File: config.mk
export PLATFORM = ihp-sg13g2
export DESIGN_NAME = crc_data_buffer
export DESIGN_NICKNAME = d
export VERILOG_FILES = /design/src/rtl/crc_data_buffer.sv
export SDC_FILE = /design/constraint.sdc
export NUM_CORES = 1
export LEC_CHECK = 0
export ABC_AREA = 1
export BUFFER_PORTS_ARGS = -buffer_cell sg13g2_buf_2
export CELL_PAD_IN_SITES_DETAIL_PLACEMENT = 0
export CELL_PAD_IN_SITES_GLOBAL_PLACEMENT = 1
export CORE_ASPECT_RATIO = 1.2
export CORE_MARGIN = 24
export CORE_UTILIZATION = 49
export DETAILED_ROUTE_END_ITERATION = 10
export MAX_ROUTING_LAYER = Metal4
export PLACE_DENSITY_LB_ADDON = 0.25
export SYNTH_ARGS = -nofsm -noshare
export SYNTH_HDL_FRONTEND = slang
export SYNTH_SLANG_ARGS = --single-unit
File: constraint.sdc
create_clock -name HCLK -period 3 [get_ports HCLK]
set_clock_uncertainty 0.2 [all_clocks]
set_input_delay 0.3 -clock HCLK [delete_from_list [all_inputs] [get_ports HCLK]]
set_output_delay 0.3 -clock HCLK [all_outputs]
set_load 0.05 [all_outputs]
File: src/rtl/crc_data_buffer.sv
// Two-entry CRC_DR write buffer: applies input bit reversal, serialises each stored
// transfer LSB-byte-first to the CRC engine, and sequences chain resets.
module crc_data_buffer #(
  parameter int unsigned DEPTH = 2
) (
  input  logic        HCLK,
  input  logic        HRESETn,
  input  logic [31:0] bus_wr,
  input  logic [1:0]  bus_size,
  input  logic [1:0]  rev_in_type,
  input  logic        buffer_write_en,
  input  logic        reset_chain,
  input  logic        byte_ready,
  input  logic        engine_busy,
  input  logic        crc_rst_ack,
  output logic [7:0]  byte_out,
  output logic        byte_valid,
  output logic        byte_last,
  output logic        buffer_full,
  output logic        read_wait,
  output logic        reset_pending,
  output logic        crc_rst_req
);

  localparam int unsigned DATA_W = 32;
  localparam int unsigned NB_W   = 3;
  localparam int unsigned IDX_W  = 2;
  localparam int unsigned CNT_W  = 2;

  typedef enum logic [1:0] {
    ST_IDLE  = 2'd0,
    ST_FLUSH = 2'd1,
    ST_REQ   = 2'd2
  } rst_state_e;

  typedef struct packed {
    logic [DATA_W-1:0] data;
    logic [NB_W-1:0]   nbytes;
  } entry_t;

  entry_t           mem_q [DEPTH];
  entry_t           mem_d [DEPTH];
  logic             wr_ptr_q, wr_ptr_d;
  logic             rd_ptr_q, rd_ptr_d;
  logic [CNT_W-1:0] count_q, count_d;
  logic [IDX_W-1:0] idx_q, idx_d;
  rst_state_e       state_q, state_d;

  entry_t            head;
  logic [DATA_W-1:0] head_shifted;
  logic [NB_W-1:0]   head_last_idx;
  logic              handshake;
  logic              pop;
  logic              flush;
  logic              wr_accept;

  function automatic logic [7:0] rev8(input logic [7:0] x);
    logic [7:0] r;
    for (int i = 0; i < 8; i++) r[i] = x[7-i];
    return r;
  endfunction

  function automatic logic [15:0] rev16(input logic [15:0] x);
    logic [15:0] r;
    for (int i = 0; i < 16; i++) r[i] = x[15-i];
    return r;
  endfunction

  function automatic logic [31:0] rev32(input logic [31:0] x);
    logic [31:0] r;
    for (int i = 0; i < 32; i++) r[i] = x[31-i];
    return r;
  endfunction

  // Reversal is limited to the valid width; wider modes collapse to the transfer width.
  function automatic logic [31:0] reverse_in(input logic [31:0] w, input logic [1:0] size,
                                             input logic [1:0] mode);
    logic [31:0] r;
    r = '0;
    case (size)
      2'd0: r[7:0] = (mode == 2'd0) ? w[7:0] : rev8(w[7:0]);
      2'd1: begin
        case (mode)
          2'd0:    r[15:0] = w[15:0];
          2'd1:    r[15:0] = {rev8(w[15:8]), rev8(w[7:0])};
          default: r[15:0] = rev16(w[15:0]);
        endcase
      end
      default: begin
        case (mode)
          2'd0:    r = w;
          2'd1:    r = {rev8(w[31:24]), rev8(w[23:16]), rev8(w[15:8]), rev8(w[7:0])};
          2'd2:    r = {rev16(w[31:16]), rev16(w[15:0])};
          default: r = rev32(w);
        endcase
      end
    endcase
    return r;
  endfunction

  function automatic logic [NB_W-1:0] size_to_nbytes(input logic [1:0] size);
    case (size)
      2'd0:    return 3'd1;
      2'd1:    return 3'd2;
      default: return 3'd4;
    endcase
  endfunction

  // Output decode from the state flops
  assign head          = mem_q[rd_ptr_q];
  assign head_shifted  = head.data >> {idx_q, 3'b000};
  assign head_last_idx = head.nbytes - 3'd1;
  assign reset_pending = (state_q != ST_IDLE);
  assign crc_rst_req   = (state_q == ST_REQ);
  assign byte_valid    = (count_q != '0) && !reset_pending;
  assign byte_last     = byte_valid && ({1'b0, idx_q} == head_last_idx);
  assign byte_out      = byte_valid ? head_shifted[7:0] : 8'h00;
  assign buffer_full   = (count_q == CNT_W'(2));
  assign read_wait     = (count_q != '0) || engine_busy || reset_pending;

  assign handshake = byte_valid && byte_ready;
  assign pop       = handshake && byte_last;
  assign flush     = (state_q == ST_IDLE) && reset_chain;
  assign wr_accept = buffer_write_en && !buffer_full && !reset_pending && !reset_chain;

  always_comb begin
    mem_d    = mem_q;
    wr_ptr_d = wr_ptr_q;
    rd_ptr_d = rd_ptr_q;
    count_d  = count_q;
    idx_d    = idx_q;
    state_d  = state_q;

    case (state_q)
      ST_IDLE:  if (reset_chain)  state_d = ST_FLUSH;
      ST_FLUSH: if (!engine_busy) state_d = ST_REQ;
      ST_REQ:   if (crc_rst_ack)  state_d = ST_IDLE;
      default:                    state_d = ST_IDLE;
    endcase

    if (flush) begin
      wr_ptr_d = 1'b0;
      rd_ptr_d = 1'b0;
      count_d  = '0;
      idx_d    = '0;
    end else begin
      if (handshake) begin
        if (pop) begin
          idx_d    = '0;
          rd_ptr_d = ~rd_ptr_q;
        end else begin
          idx_d = idx_q + IDX_W'(1);
        end
      end
      if (wr_accept) begin
        mem_d[wr_ptr_q] = '{data:   reverse_in(bus_wr, bus_size, rev_in_type),
                            nbytes: size_to_nbytes(bus_size)};
        wr_ptr_d        = ~wr_ptr_q;
      end
      count_d = count_q + CNT_W'(wr_accept) - CNT_W'(pop);
    end
  end

  always_ff @(posedge HCLK or negedge HRESETn) begin
    if (!HRESETn) begin
      mem_q    <= '{default: '0};
      wr_ptr_q <= 1'b0;
      rd_ptr_q <= 1'b0;
      count_q  <= '0;
      idx_q    <= '0;
      state_q  <= ST_IDLE;
    end else begin
      mem_q    <= mem_d;
      wr_ptr_q <= wr_ptr_d;
      rd_ptr_q <= rd_ptr_d;
      count_q  <= count_d;
      idx_q    <= idx_d;
      state_q  <= state_d;
    end
  end

endmodule

==> results of run 1 <==
==> Yosys cell counts (all sizes together) (3+ instances only) <==
| cell type | instances |
|---|---|
| nand2 | 118 |
| o21ai | 102 |
| inv | 81 |
| dfrbpq | 78 |
| a21oi | 77 |
| nor2 | 54 |
| a22oi | 52 |
| buf | 49 |
| a21o | 13 |
| a221oi | 13 |
| nand3 | 10 |
| nand2b | 9 |
| or2 | 8 |
| and2 | 5 |
| nor2b | 4 |
| nand4 | 3 |
==> state kept, by name (all words and copies together) (netlist names) <==
name / count
wr_ptr_q: 1
rd_ptr_q: 1
mem_q: 70
state_q: 2
count_q: 2
idx_q: 2
==> cell type report <==
| class | instances | area, um^2 | area share |
|---|---|---|---|
| Multi-Input combinational cell | 475 | 4300 | 0.412 |
| Sequential cell | 78 | 3820 | 0.366 |
| Timing Repair Buffer | 134 | 1090 | 0.104 |
| Clock buffer | 17 | 749 | 0.0719 |
| Inverter | 81 | 464 | 0.0445 |
| Clock inverter | 2 | 10.9 | 0.00104 |
==> worst max-delay path, cell delays in order, from the launching register on <==
cell and delay (ps):
dfrbpq_1 250, buf_1 180, buf_1 160, buf_1 150, buf_1 170, nand2_1 90
o21ai_1 50, a21oi_1 80, a221oi_1 180, buf_2 190
==> cell families after synthesis <==
| kind of cell | Yosys count | share of synthesized area |
|---|---|---|
| AOI/OAI and AO/OA | 257 | 0.283 |
| xor gates and xnor gates | 2 | 0.00323 |
| buffers and inverters | 130 | 0.0984 |
| DFF | 78 | 0.425 |
| muxes | 2 | 0.00403 |
| and+or+nand+nor | 214 | 0.187 |
==> repair_timing <==
action	CTS	global route
hold buffers	1	0
endpoints found under the setup margin	0	0
hold endpoints to repair	1	0
resized for setup	0	0
setup buffers	0	0
==> report_power, final <==
group          internal (mW)  switching, mW  total [mW]
Combinational          0.439          0.792        1.23
Sequential              2.07          0.156        2.23
Clock                  0.799          0.329        1.13
==> routing by layer <==
layer   track usage  routed length, um
Metal5            -                  0
Metal4     0.000914                796
Metal3        0.137               9390
Metal2        0.199               9890
==> stage by stage <==
stage               utilization  std cells  hold WS, ps  worst slack [ps]
global route              0.588        787         11.3               583
finish                    0.588        787         7.41               705
detailed placement        0.545        767         95.2              1020
floorplan                     -        683         79.3              1010
CTS                       0.588        787         3.48               709
global placement          0.545        767         91.2              1030
==> path summary, 6_finish.rpt <==
path | end
worst max-delay path | byte_out[6]
worst min-delay path | state_q[1]
worst max register to register | mem_q[33]
worst min register to register | mem_q[8]
max in group asynchronous | mem_q[69]
min in group asynchronous | mem_q[27]
==> key figures, run 1 <==
Layout
  – Filler Cell Count: 1047
  – Layout cell share with drive strength beyond 1: 0.117
  – Most common cell after layout, fill and taps aside: nand2_1
  – Nets: 830
  – Final instance area: 10400 um^2
  – Commonest non-fill, non-tap cells in the layout: 112 x nand2_1, 102 x o21ai_1, 78 x inv_1, 78 x dfrbpq_1
  – Area growth, synth to finish: 15.8%
  – Ant. Diodes: 0

Clock network
  – CTS tree: built
  – Root buffer cell: buf_8
  – Worst skew pair latency: 300 ps
  – H-tree levels: 4
  – CTS Sinks: 78
  – TritonCTS Buffers: 17
  – Clk buf depth: 2
  – Reg clk slew, reported paths: 30 ps

STA
  – Endpoints failing hold: 0
  – Slew headroom: 0.879
  – Max-fanout violation count: 1
  – Final setup vio count: 0
  – RSZ-0062 raised after global routing: no
  – Least-Margin Pin Slew: around 300 ps
  – Max-slew violations: 0
  – Fin crit share: 0.765
  – FMAX: ~440 MHz
  – TNS Setup: 0 ps
  – Min Tclk post-route: 2290 ps

Detailed routing
  – Total routed wirelength: 20100 um
  – Remaining DRCs: 0
  – WL/cell: 25.5 um
  – Via-per-instance ratio: 6.46
  – Antenna-violating nets left: 0
  – Initial drt markers: 400
  – Vias: 5082
  – Initial DRT Pass Iterations: 4

Synthesis
  – Post-Syn Area: 9000 um^2
  – Ranking of synthesized cells by area: dfrbpq_1 42%, o21ai_1 10%, nand2_1 9.0%
  – Synthesized net count: 726
  – Sequential share of the synthesized area: 0.425
  – Most used DFF post-synth: dfrbpq_1
  – Synth top area share: 0.425
  – Yosys cell types: 30
  – Seq cells post-synth: 78
  – Syn avg cell area: 13.2 um^2
  – Warnings from Yosys: 1
  – Synth Instances: 683
  – Synth area leader: dfrbpq_1

Die
  – Cell Rows: 38
  – Area of the die: 33700 um^2
  – TAP cells: 0
  – Ports: between 50 and 60
  – Core area: 17700 um^2
  – Die Span X: 172 um
  – Die H: 196 um
  – Initial core utilization: 0.508

Power and ir drop
  – Design Power: 4.59 mW
  – Cell Pwr Density: 440 nW/um^2
  – LEAKAGE: 502 nW
  – Maximum vdd drop: roughly 16000 uV

Job
  – Max-cap violations: 0

Setup path
  – CP max FO: 8
  – R2r setup slk: 1050 ps
  – Crit end category: output pin
  – Worst EP arrival: between 1500 and 2000 ps
  – Worst Setup Start Kind: flip-flop
  – Origin of the critical flop-to-flop path: state_q[1]
  – R2R cell count: 10
  – WS Path Type: flip-flop to output pin
  – Worst setup startpoint: idx_q[1]
  – Critical Path RT: 2500 ps

Global route
  – Initial antenna violation count: 0
  – Gr usage total: 0.114
  – Pin count of the biggest net entering global routing: 17
  – First-pass GRT wire length: 32200 um
  – Gr ovfl total: 0
  – Number of global-route vias before repair: roughly 5.2k

Placement
  – Hpwl dp: 15900 um
  – GPL Wtd Cong: roughly 0.66
  – I/O Buffers: 56
  – Placed Area: 9650 um^2

Hold path
  – Worst Hold Depth: 3
  – HP Class: input pin to flip-flop
  – Hold Startpoint: crc_rst_ack

Run status
  – Failing checks: max-fanout violations
  – Status: finished, violations left
Note: power is estimated with default switching activity, not from simulation.
==> inputs of run 2 (changes only) <==
--- a/config.mk
+++ b/config.mk
@@ -5,13 +5,13 @@
 export SDC_FILE = /design/constraint.sdc
 export NUM_CORES = 1
 export LEC_CHECK = 0
-export ABC_AREA = 1
+export ABC_AREA = 0
 export BUFFER_PORTS_ARGS = -buffer_cell sg13g2_buf_2
 export CELL_PAD_IN_SITES_DETAIL_PLACEMENT = 0
 export CELL_PAD_IN_SITES_GLOBAL_PLACEMENT = 1
 export CORE_ASPECT_RATIO = 1.2
 export CORE_MARGIN = 24
-export CORE_UTILIZATION = 49
+export CORE_UTILIZATION = 44
 export DETAILED_ROUTE_END_ITERATION = 10
 export MAX_ROUTING_LAYER = Metal4
 export PLACE_DENSITY_LB_ADDON = 0.25
==> constraint.sdc (replaced) <==
create_clock -name HCLK -period 1.88 [get_ports HCLK]
set_clock_uncertainty 0.2 [all_clocks]
set_input_delay 0.188 -clock HCLK [delete_from_list [all_inputs] [get_ports HCLK]]
set_output_delay 0.188 -clock HCLK [all_outputs]
set_load 0.05 [all_outputs]
==> run 2 against run 1 <==
Against the previous run: routed wire length fell by 9.9%; core utilization fell by 6.1 points; sequential power rose by 54%; area after synthesis fell by 0.64%; sequential share of layout area rose by 0.18 points; highest routed layer unchanged; synthesized cell count fell by 24%; combinational power rose by 50%; final area fell by 0.45%; hold slack improved by 42 ps; critical path type unchanged; the flow still finishes with violations (max-fanout violations); global-route usage fell by 1.9 points; final cell count fell by 21%; total power rose by 54%.
==> key figures, run 2 <==
Power and ir drop
  – Psw: 1.72 mW
  – LEAKAGE: between 600 and 700 nW
  – Design Power: 7.09 mW
  – Sw frac: 0.243
  – Maximum vdd drop: about 5700 uV
  – Comb pwr share: 0.260
  – Cell Pwr Density: around 680 nW/um^2
  – Clock power share: 0.254
  – Cell internal pwr: 5.36 mW
  – Sequential share of power: 0.485

Clock network
  – CTS tree: built
  – H-tree levels: 4
  – Worst skew pair latency: 300 ps
  – Root buffer cell: buf_8
  – Clk buf depth: 2
  – Reg clk slew, reported paths: 30 ps
  – CTS Sinks: 78
  – TritonCTS Buffers: 17

STA
  – FMAX: around 560 MHz
  – RSZ-0062 raised after global routing: no
  – Max-fanout violation count: 1
  – Max-slew violations: 0
  – TNS Setup: 0 ps
  – Fin crit share: 0.942
  – Endpoints failing hold: 0
  – Least-Margin Pin Slew: 306 ps
  – Slew headroom: 0.878
  – Final setup vio count: 0
  – Min Tclk post-route: about 1800 ps

Placement
  – GPL Wtd Cong: 0.718
  – Hpwl dp: about 14000 um
  – I/O Buffers: 56

Detailed routing
  – DRT Metal2 WL: 9670 um
  – Total routed wirelength: 18100 um
  – Remaining DRCs: 0
  – Via-per-instance ratio: 6.55
  – Vias: between 4k and 5k
  – Initial drt markers: between 100 and 150
  – WL/cell: 28.9 um
  – Antenna-violating nets left: 0
  – Metal4 wire length: 183 um
  – Initial DRT Pass Iterations: 4
  – Metal3 WL: just over 8000 um

Synthesis
  – Ranking of synthesized cells by area: dfrbpq_1 43%, mux4_1 14%, nand2_1 11%
  – Synth top cells by count: 130 x nand2_1, 92 x o21ai_1, 78 x dfrbpq_1
  – Seq cells post-synth: 78
  – Most used DFF post-synth: dfrbpq_1
  – Syn avg cell area: between 15 and 20 um^2
  – Post-Syn Area: 8940 um^2
  – Synth area leader: dfrbpq_1
  – Synthesized net count: approximately 560
  – Synth Instances: approximately 520
  – Synth top area share: 0.427
  – Count leader, synth: nand2_1
  – Yosys cell types: 32
  – Sequential share of the synthesized area: 0.427
  – Warnings from Yosys: 1

Layout
  – Commonest non-fill, non-tap cells in the layout: 130 x nand2_1, 92 x o21ai_1, 77 x dfrbpq_1
  – Nets: 668
  – Max reg flops: 70
  – Filler Cell Count: about 1.1k
  – Layout cell share with drive strength beyond 1: 0.147
  – Most common cell after layout, fill and taps aside: nand2_1
  – Largest register by flop count: mem_q
  – Ant. Diodes: 0
  – Area growth, synth to finish: 16.0%

Die
  – Ports: 57
  – TAP cells: 0
  – Area of the die: 36400 um^2
  – Die Span X: 178 um
  – Cell Rows: 40
  – Core area: 19700 um^2
  – Die H: roughly 200 um
  – Initial core utilization: 0.455

Global route
  – Number of global-route vias before repair: 4263
  – First-pass GRT wire length: 28300 um
  – Initial antenna violation count: 0
  – Pin count of the biggest net entering global routing: 17
  – Gr usage total: 0.0950
  – Gr ovfl total: 0

Setup path
  – CP max FO: 6
  – Slowest-stage cell, CP: mux4_1
  – Crit end category: output pin
  – Largest stage delay on the critical path: 290 ps
  – CP Cell Sequence: buf_1, mux4_1, nand2_1, a21oi_1, buf_2
  – Worst EP arrival: 1380 ps
  – WS Path Type: flip-flop to output pin
  – Critical Path RT: between 1000 and 1500 ps
  – Worst Setup Start Kind: flip-flop

Job
  – Max-cap violations: 0

Run status
  – Failing checks: max-fanout violations
  – Status: finished, violations left

Hold path
  – HP Class: input pin to flip-flop
run 2: power by group through the flow:
| stage | Sequential (mW) | Combinational, mW | Clock [mW] |
|---|---|---|---|
| after floorplan | 3.35 | 1.47 | 0 |
| after global placement | 3.45 | 1.78 | 0 |
| after detailed placement | 3.45 | 1.82 | 0 |
| after CTS | 3.44 | 1.84 | 1.82 |
| after global routing | 3.49 | 2.03 | 1.88 |
| final | 3.44 | 1.85 | 1.80 |
run 2: final cells by class:
| class | count | area, um^2 | share of cell area |
|---|---|---|---|
| multi-input cells | 387 | 4580 | 0.441 |
| flip-flops and latches | 78 | 3820 | 0.368 |
| repair buffers | 134 | 1170 | 0.113 |
| clock buffers | 17 | 749 | 0.0722 |
| inverters | 7 | 41.7 | 0.00402 |
| clock inverters | 2 | 10.9 | 0.00105 |
run 2: timing repair:
action                                  in CTS  in global routing
hold endpoints to repair                     8                  0
resized for setup                            3                  4
hold buffers                                 5                  0
setup buffers                                0                  0
endpoints found under the setup margin       5                  2
run 2: path summary, 6_finish.rpt:
path                       cells after the start  slack, ps         from          end
setup reg to reg                               7        280   state_q[0]    mem_q[37]
hold reg to reg                                2         80    mem_q[61]    mem_q[61]
hold / removal                                 3         50  bus_size[0]     mem_q[0]
max in group asynchronous                      4        690      HRESETn    mem_q[22]
min in group asynchronous                      2        310      HRESETn    mem_q[12]
setup / recovery                               5        110     idx_q[1]  byte_out[1]
run 2: cells by family after synthesis:
logic type / Yosys count / synth area share
xor+xnor: 5 / 0.00811
compound gates: 132 / 0.137
mux: 64 / 0.201
simple gates: 186 / 0.165
buf+inv: 51 / 0.0621
flops: 78 / 0.427
run 2: through the flow:
stage | hold slack [ps] | setup slack (ps) | cell area, um^2 | util | instances
5_1_grt | 75.8 | 7.21 | 10400 | 0.528 | 625
4_1_cts | 46.4 | 61.5 | 10400 | 0.527 | 625
3_3_place_gp | 71.4 | 266 | 9510 | 0.483 | 601
2_1_floorplan | 57.6 | 78.2 | 8940 | - | 516
6_report | 49.6 | 108 | 10400 | 0.528 | 625
3_5_place_dp | 75.6 | 235 | 9510 | 0.483 | 601
run 2: worst max-delay path: cells and delay by family, from the launching register on:
kind	cells	cell delay [ps]
AOI/OAI and AO/OA	1	100
muxes	1	290
and+or+nand+nor	1	50
buffers and inverters	2	390
DFF	1	260
run 2: per-layer routing:
metal | share of wire | up-vias | track usage
Metal5 | 0 | - | -
Metal4 | 0.010 | 0 | 0
Metal3 | 0.45 | 48 | 0.113
Metal2 | 0.53 | 1916 | 0.167
Metal1 | - | 2129 | -
==> inputs of run 3 (changes only) <==
--- a/config.mk
+++ b/config.mk
@@ -5,13 +5,14 @@
 export SDC_FILE = /design/constraint.sdc
 export NUM_CORES = 1
 export LEC_CHECK = 0
-export ABC_AREA = 0
-export BUFFER_PORTS_ARGS = -buffer_cell sg13g2_buf_2
+export ABC_AREA = 1
+export BUFFER_PORTS_ARGS = -buffer_cell sg13g2_buf_4
 export CELL_PAD_IN_SITES_DETAIL_PLACEMENT = 0
 export CELL_PAD_IN_SITES_GLOBAL_PLACEMENT = 1
 export CORE_ASPECT_RATIO = 1.2
 export CORE_MARGIN = 24
-export CORE_UTILIZATION = 44
+export CORE_UTILIZATION = 41
+export CTS_CLUSTER_SIZE = 8
 export DETAILED_ROUTE_END_ITERATION = 10
 export MAX_ROUTING_LAYER = Metal4
 export PLACE_DENSITY_LB_ADDON = 0.25
==> run 3 against run 2 <==
Against the previous run: the flow still finishes with violations (max-fanout violations); combinational power is 12% higher; critical path depth is 2 higher; setup slack better by 5.0 ps; via count is 24% higher; largest cell class unchanged; highest routed layer unchanged.
==> key figures, run 3 (synthesis gave the netlist of run 1 again) <==
Layout
  – Largest register by flop count: mem_q
  – Commonest non-fill, non-tap cells in the layout: 112 x nand2_1, 102 x o21ai_1, 83 x buf_1
  – Nets: 851
  – Ant. Diodes: 0
  – Multi-input combinational cell area: 4300 um^2
  – Storage cell area: 3830 um^2
  – Filler Cell Count: 1307
  – Area growth, synth to finish: 21.9%
  – Layout cell share with drive strength beyond 1: 0.134
  – Post-layout util: 0.512
  – Max reg flops: 70
  – Most common cell after layout, fill and taps aside: nand2_1

Detailed routing
  – Vias: 5067
  – Total routed wirelength: roughly 21000 um
  – Initial drt markers: 288
  – WL/cell: 25.5 um
  – Antenna-violating nets left: 0
  – Remaining DRCs: 0
  – Initial DRT Pass Iterations: 4
  – Via-per-instance ratio: 6.27

Die
  – Die Span X: 183 um
  – Cell Rows: 42
  – TAP cells: 0
  – Area of the die: between 30000 and 40000 um^2
  – Core area: ~21000 um^2
  – Ports: 57
  – Initial core utilization: 0.420
  – Die H: 210 um

Global route
  – Pin count of the biggest net entering global routing: 17
  – Metal3 GRT Util: 0.121
  – Initial antenna violation count: 0
  – GRT busiest layer: Metal2
  – Gr usage total: 0.101
  – GR Util Metal4: 0.00127
  – First-pass GRT wire length: 32200 um
  – Metal2 GRT Util: 0.173
  – Gr ovfl total: 0
  – Number of global-route vias before repair: 5130

Run status
  – Status: finished, violations left
  – Failing checks: max-fanout violations

STA
  – Max-fanout violation count: 1
  – TNS Setup: 0 ps
  – Slew headroom: 0.906
  – Endpoints failing hold: 0
  – Max-slew violations: 0
  – FMAX: approximately 570 MHz
  – RSZ-0062 raised after global routing: no
  – Hold Slack: 24.4 ps
  – Final WS setup: 113 ps
  – Final setup vio count: 0
  – Fin crit share: 0.940
  – Min Tclk post-route: 1770 ps
  – Least-Margin Pin Slew: 236 ps

Setup path
  – Origin of the critical flop-to-flop path: state_q[0]
  – Slowest-stage cell, CP: dfrbpq_2
  – Worst setup path endpoint: byte_out[1]
  – WS Path Type: flip-flop to output pin
  – R2r setup slk: between 150 and 200 ps
  – WP buf/inv: 4
  – R2R cell count: 10
  – Crit path max-delay family: buffers and inverters
  – CP Cell Sequence: inv_2, buf_2, buf_2, a21oi_1, o21ai_1, a221oi_1, buf_4
  – Critical Path RT: 1490 ps
  – Critical path depth: 7
  – CP max FO: 7
  – Worst EP arrival: 1380 ps
  – Worst setup startpoint: idx_q[1]
  – Largest stage delay on the critical path: 220 ps
  – Most frequent cell on the critical path: buf_2
  – Worst Setup Start Kind: flip-flop
  – Crit end category: output pin
  – Reg2reg end: mem_q[10]

Placement
  – I/O Buffers: 56
  – GPL Wtd Cong: 0.646
  – Pre-CTS WS: 166 ps
  – Hpwl dp: 16700 um

Power and ir drop
  – Maximum vdd drop: a little under 20000 uV
  – Cell Pwr Density: 677 nW/um^2
  – LEAKAGE: 710 nW

Hold path
  – HP Class: input pin to flip-flop

Clock network
  – CTS Sinks: 78
  – Reg clk slew, reported paths: 30 ps
  – H-tree levels: 4
  – TritonCTS Buffers: 17
  – CTS tree: built
  – Root buffer cell: buf_8
  – Clk buf depth: 2
  – Worst skew pair latency: 290 ps

Job
  – Max-cap violations: 0
## run 3: cell types whose count changed in the layout (fill, tap and decap cells not counted), moves of 18 or more
cell     delta
nor2_1     +40
buf_2      -54
a22oi_1    +48
buf_4      +57
a21oi_1    +44
mux2_1     -30
nand2_1    -18
mux4_1     -32
buf_1      +20
inv_1      +70
## run 3: repair_timing
action | in CTS | in global routing
hold buffers | 4 | 0
endpoints found under the setup margin | 6 | 11
pin swaps | 0 | 4
hold endpoints to repair | 4 | 0
setup buffers | 0 | 2
resized for setup | 4 | 8
## run 3: worst min-delay path by stage
stage / start / to / slack, ps / cells past startpoint
finish: reset_chain / count_q[0] / 20 / 4
global route: bus_wr[31] / mem_q[54] / 30 / 5
CTS: reset_chain / count_q[0] / 20 / 4
detailed placement: mem_q[24] / mem_q[24] / 90 / 2
global placement: mem_q[9] / mem_q[9] / 100 / 2
floorplan: engine_busy / state_q[1] / 70 / 1
## run 3: metrics by stage
step / cell area [um^2] / total power, mW / instances
after global placement: 10100 / 5.54 / 783
final: 11000 / 7.43 / 808
after floorplan: 9010 / 4.95 / 683
after global routing: 11000 / 7.84 / 808
after detailed placement: 10100 / 5.58 / 783
after CTS: 10900 / 7.44 / 806
## run 3: metal layers
metal   vias up  wire length [um]
Metal5        -                 0
Metal4        0               764
Metal3      138              9790
Metal2     2301             10100
Metal1     2628                 -
## run 3: area by class of cell
class                      instances  share of cell area
clock buffer                      17              0.0683
clock inverter                     2            0.000992
inverter                          81              0.0428
multi-input combinational        475               0.392
sequential                        78               0.349
timing repair buffer             155               0.147
## run 3: where the power goes
group	switching [mW]	total (mW)	internal, mW
logic	1.25	2.07	0.820
registers	0.241	3.56	3.32
clock network	0.531	1.81	1.27
total	2.02	7.43	5.41
## run 3: worst min-delay path: cells and delay by family
family,cells,cell delay [ps]
simple gates,3,230
buf+inv,1,60
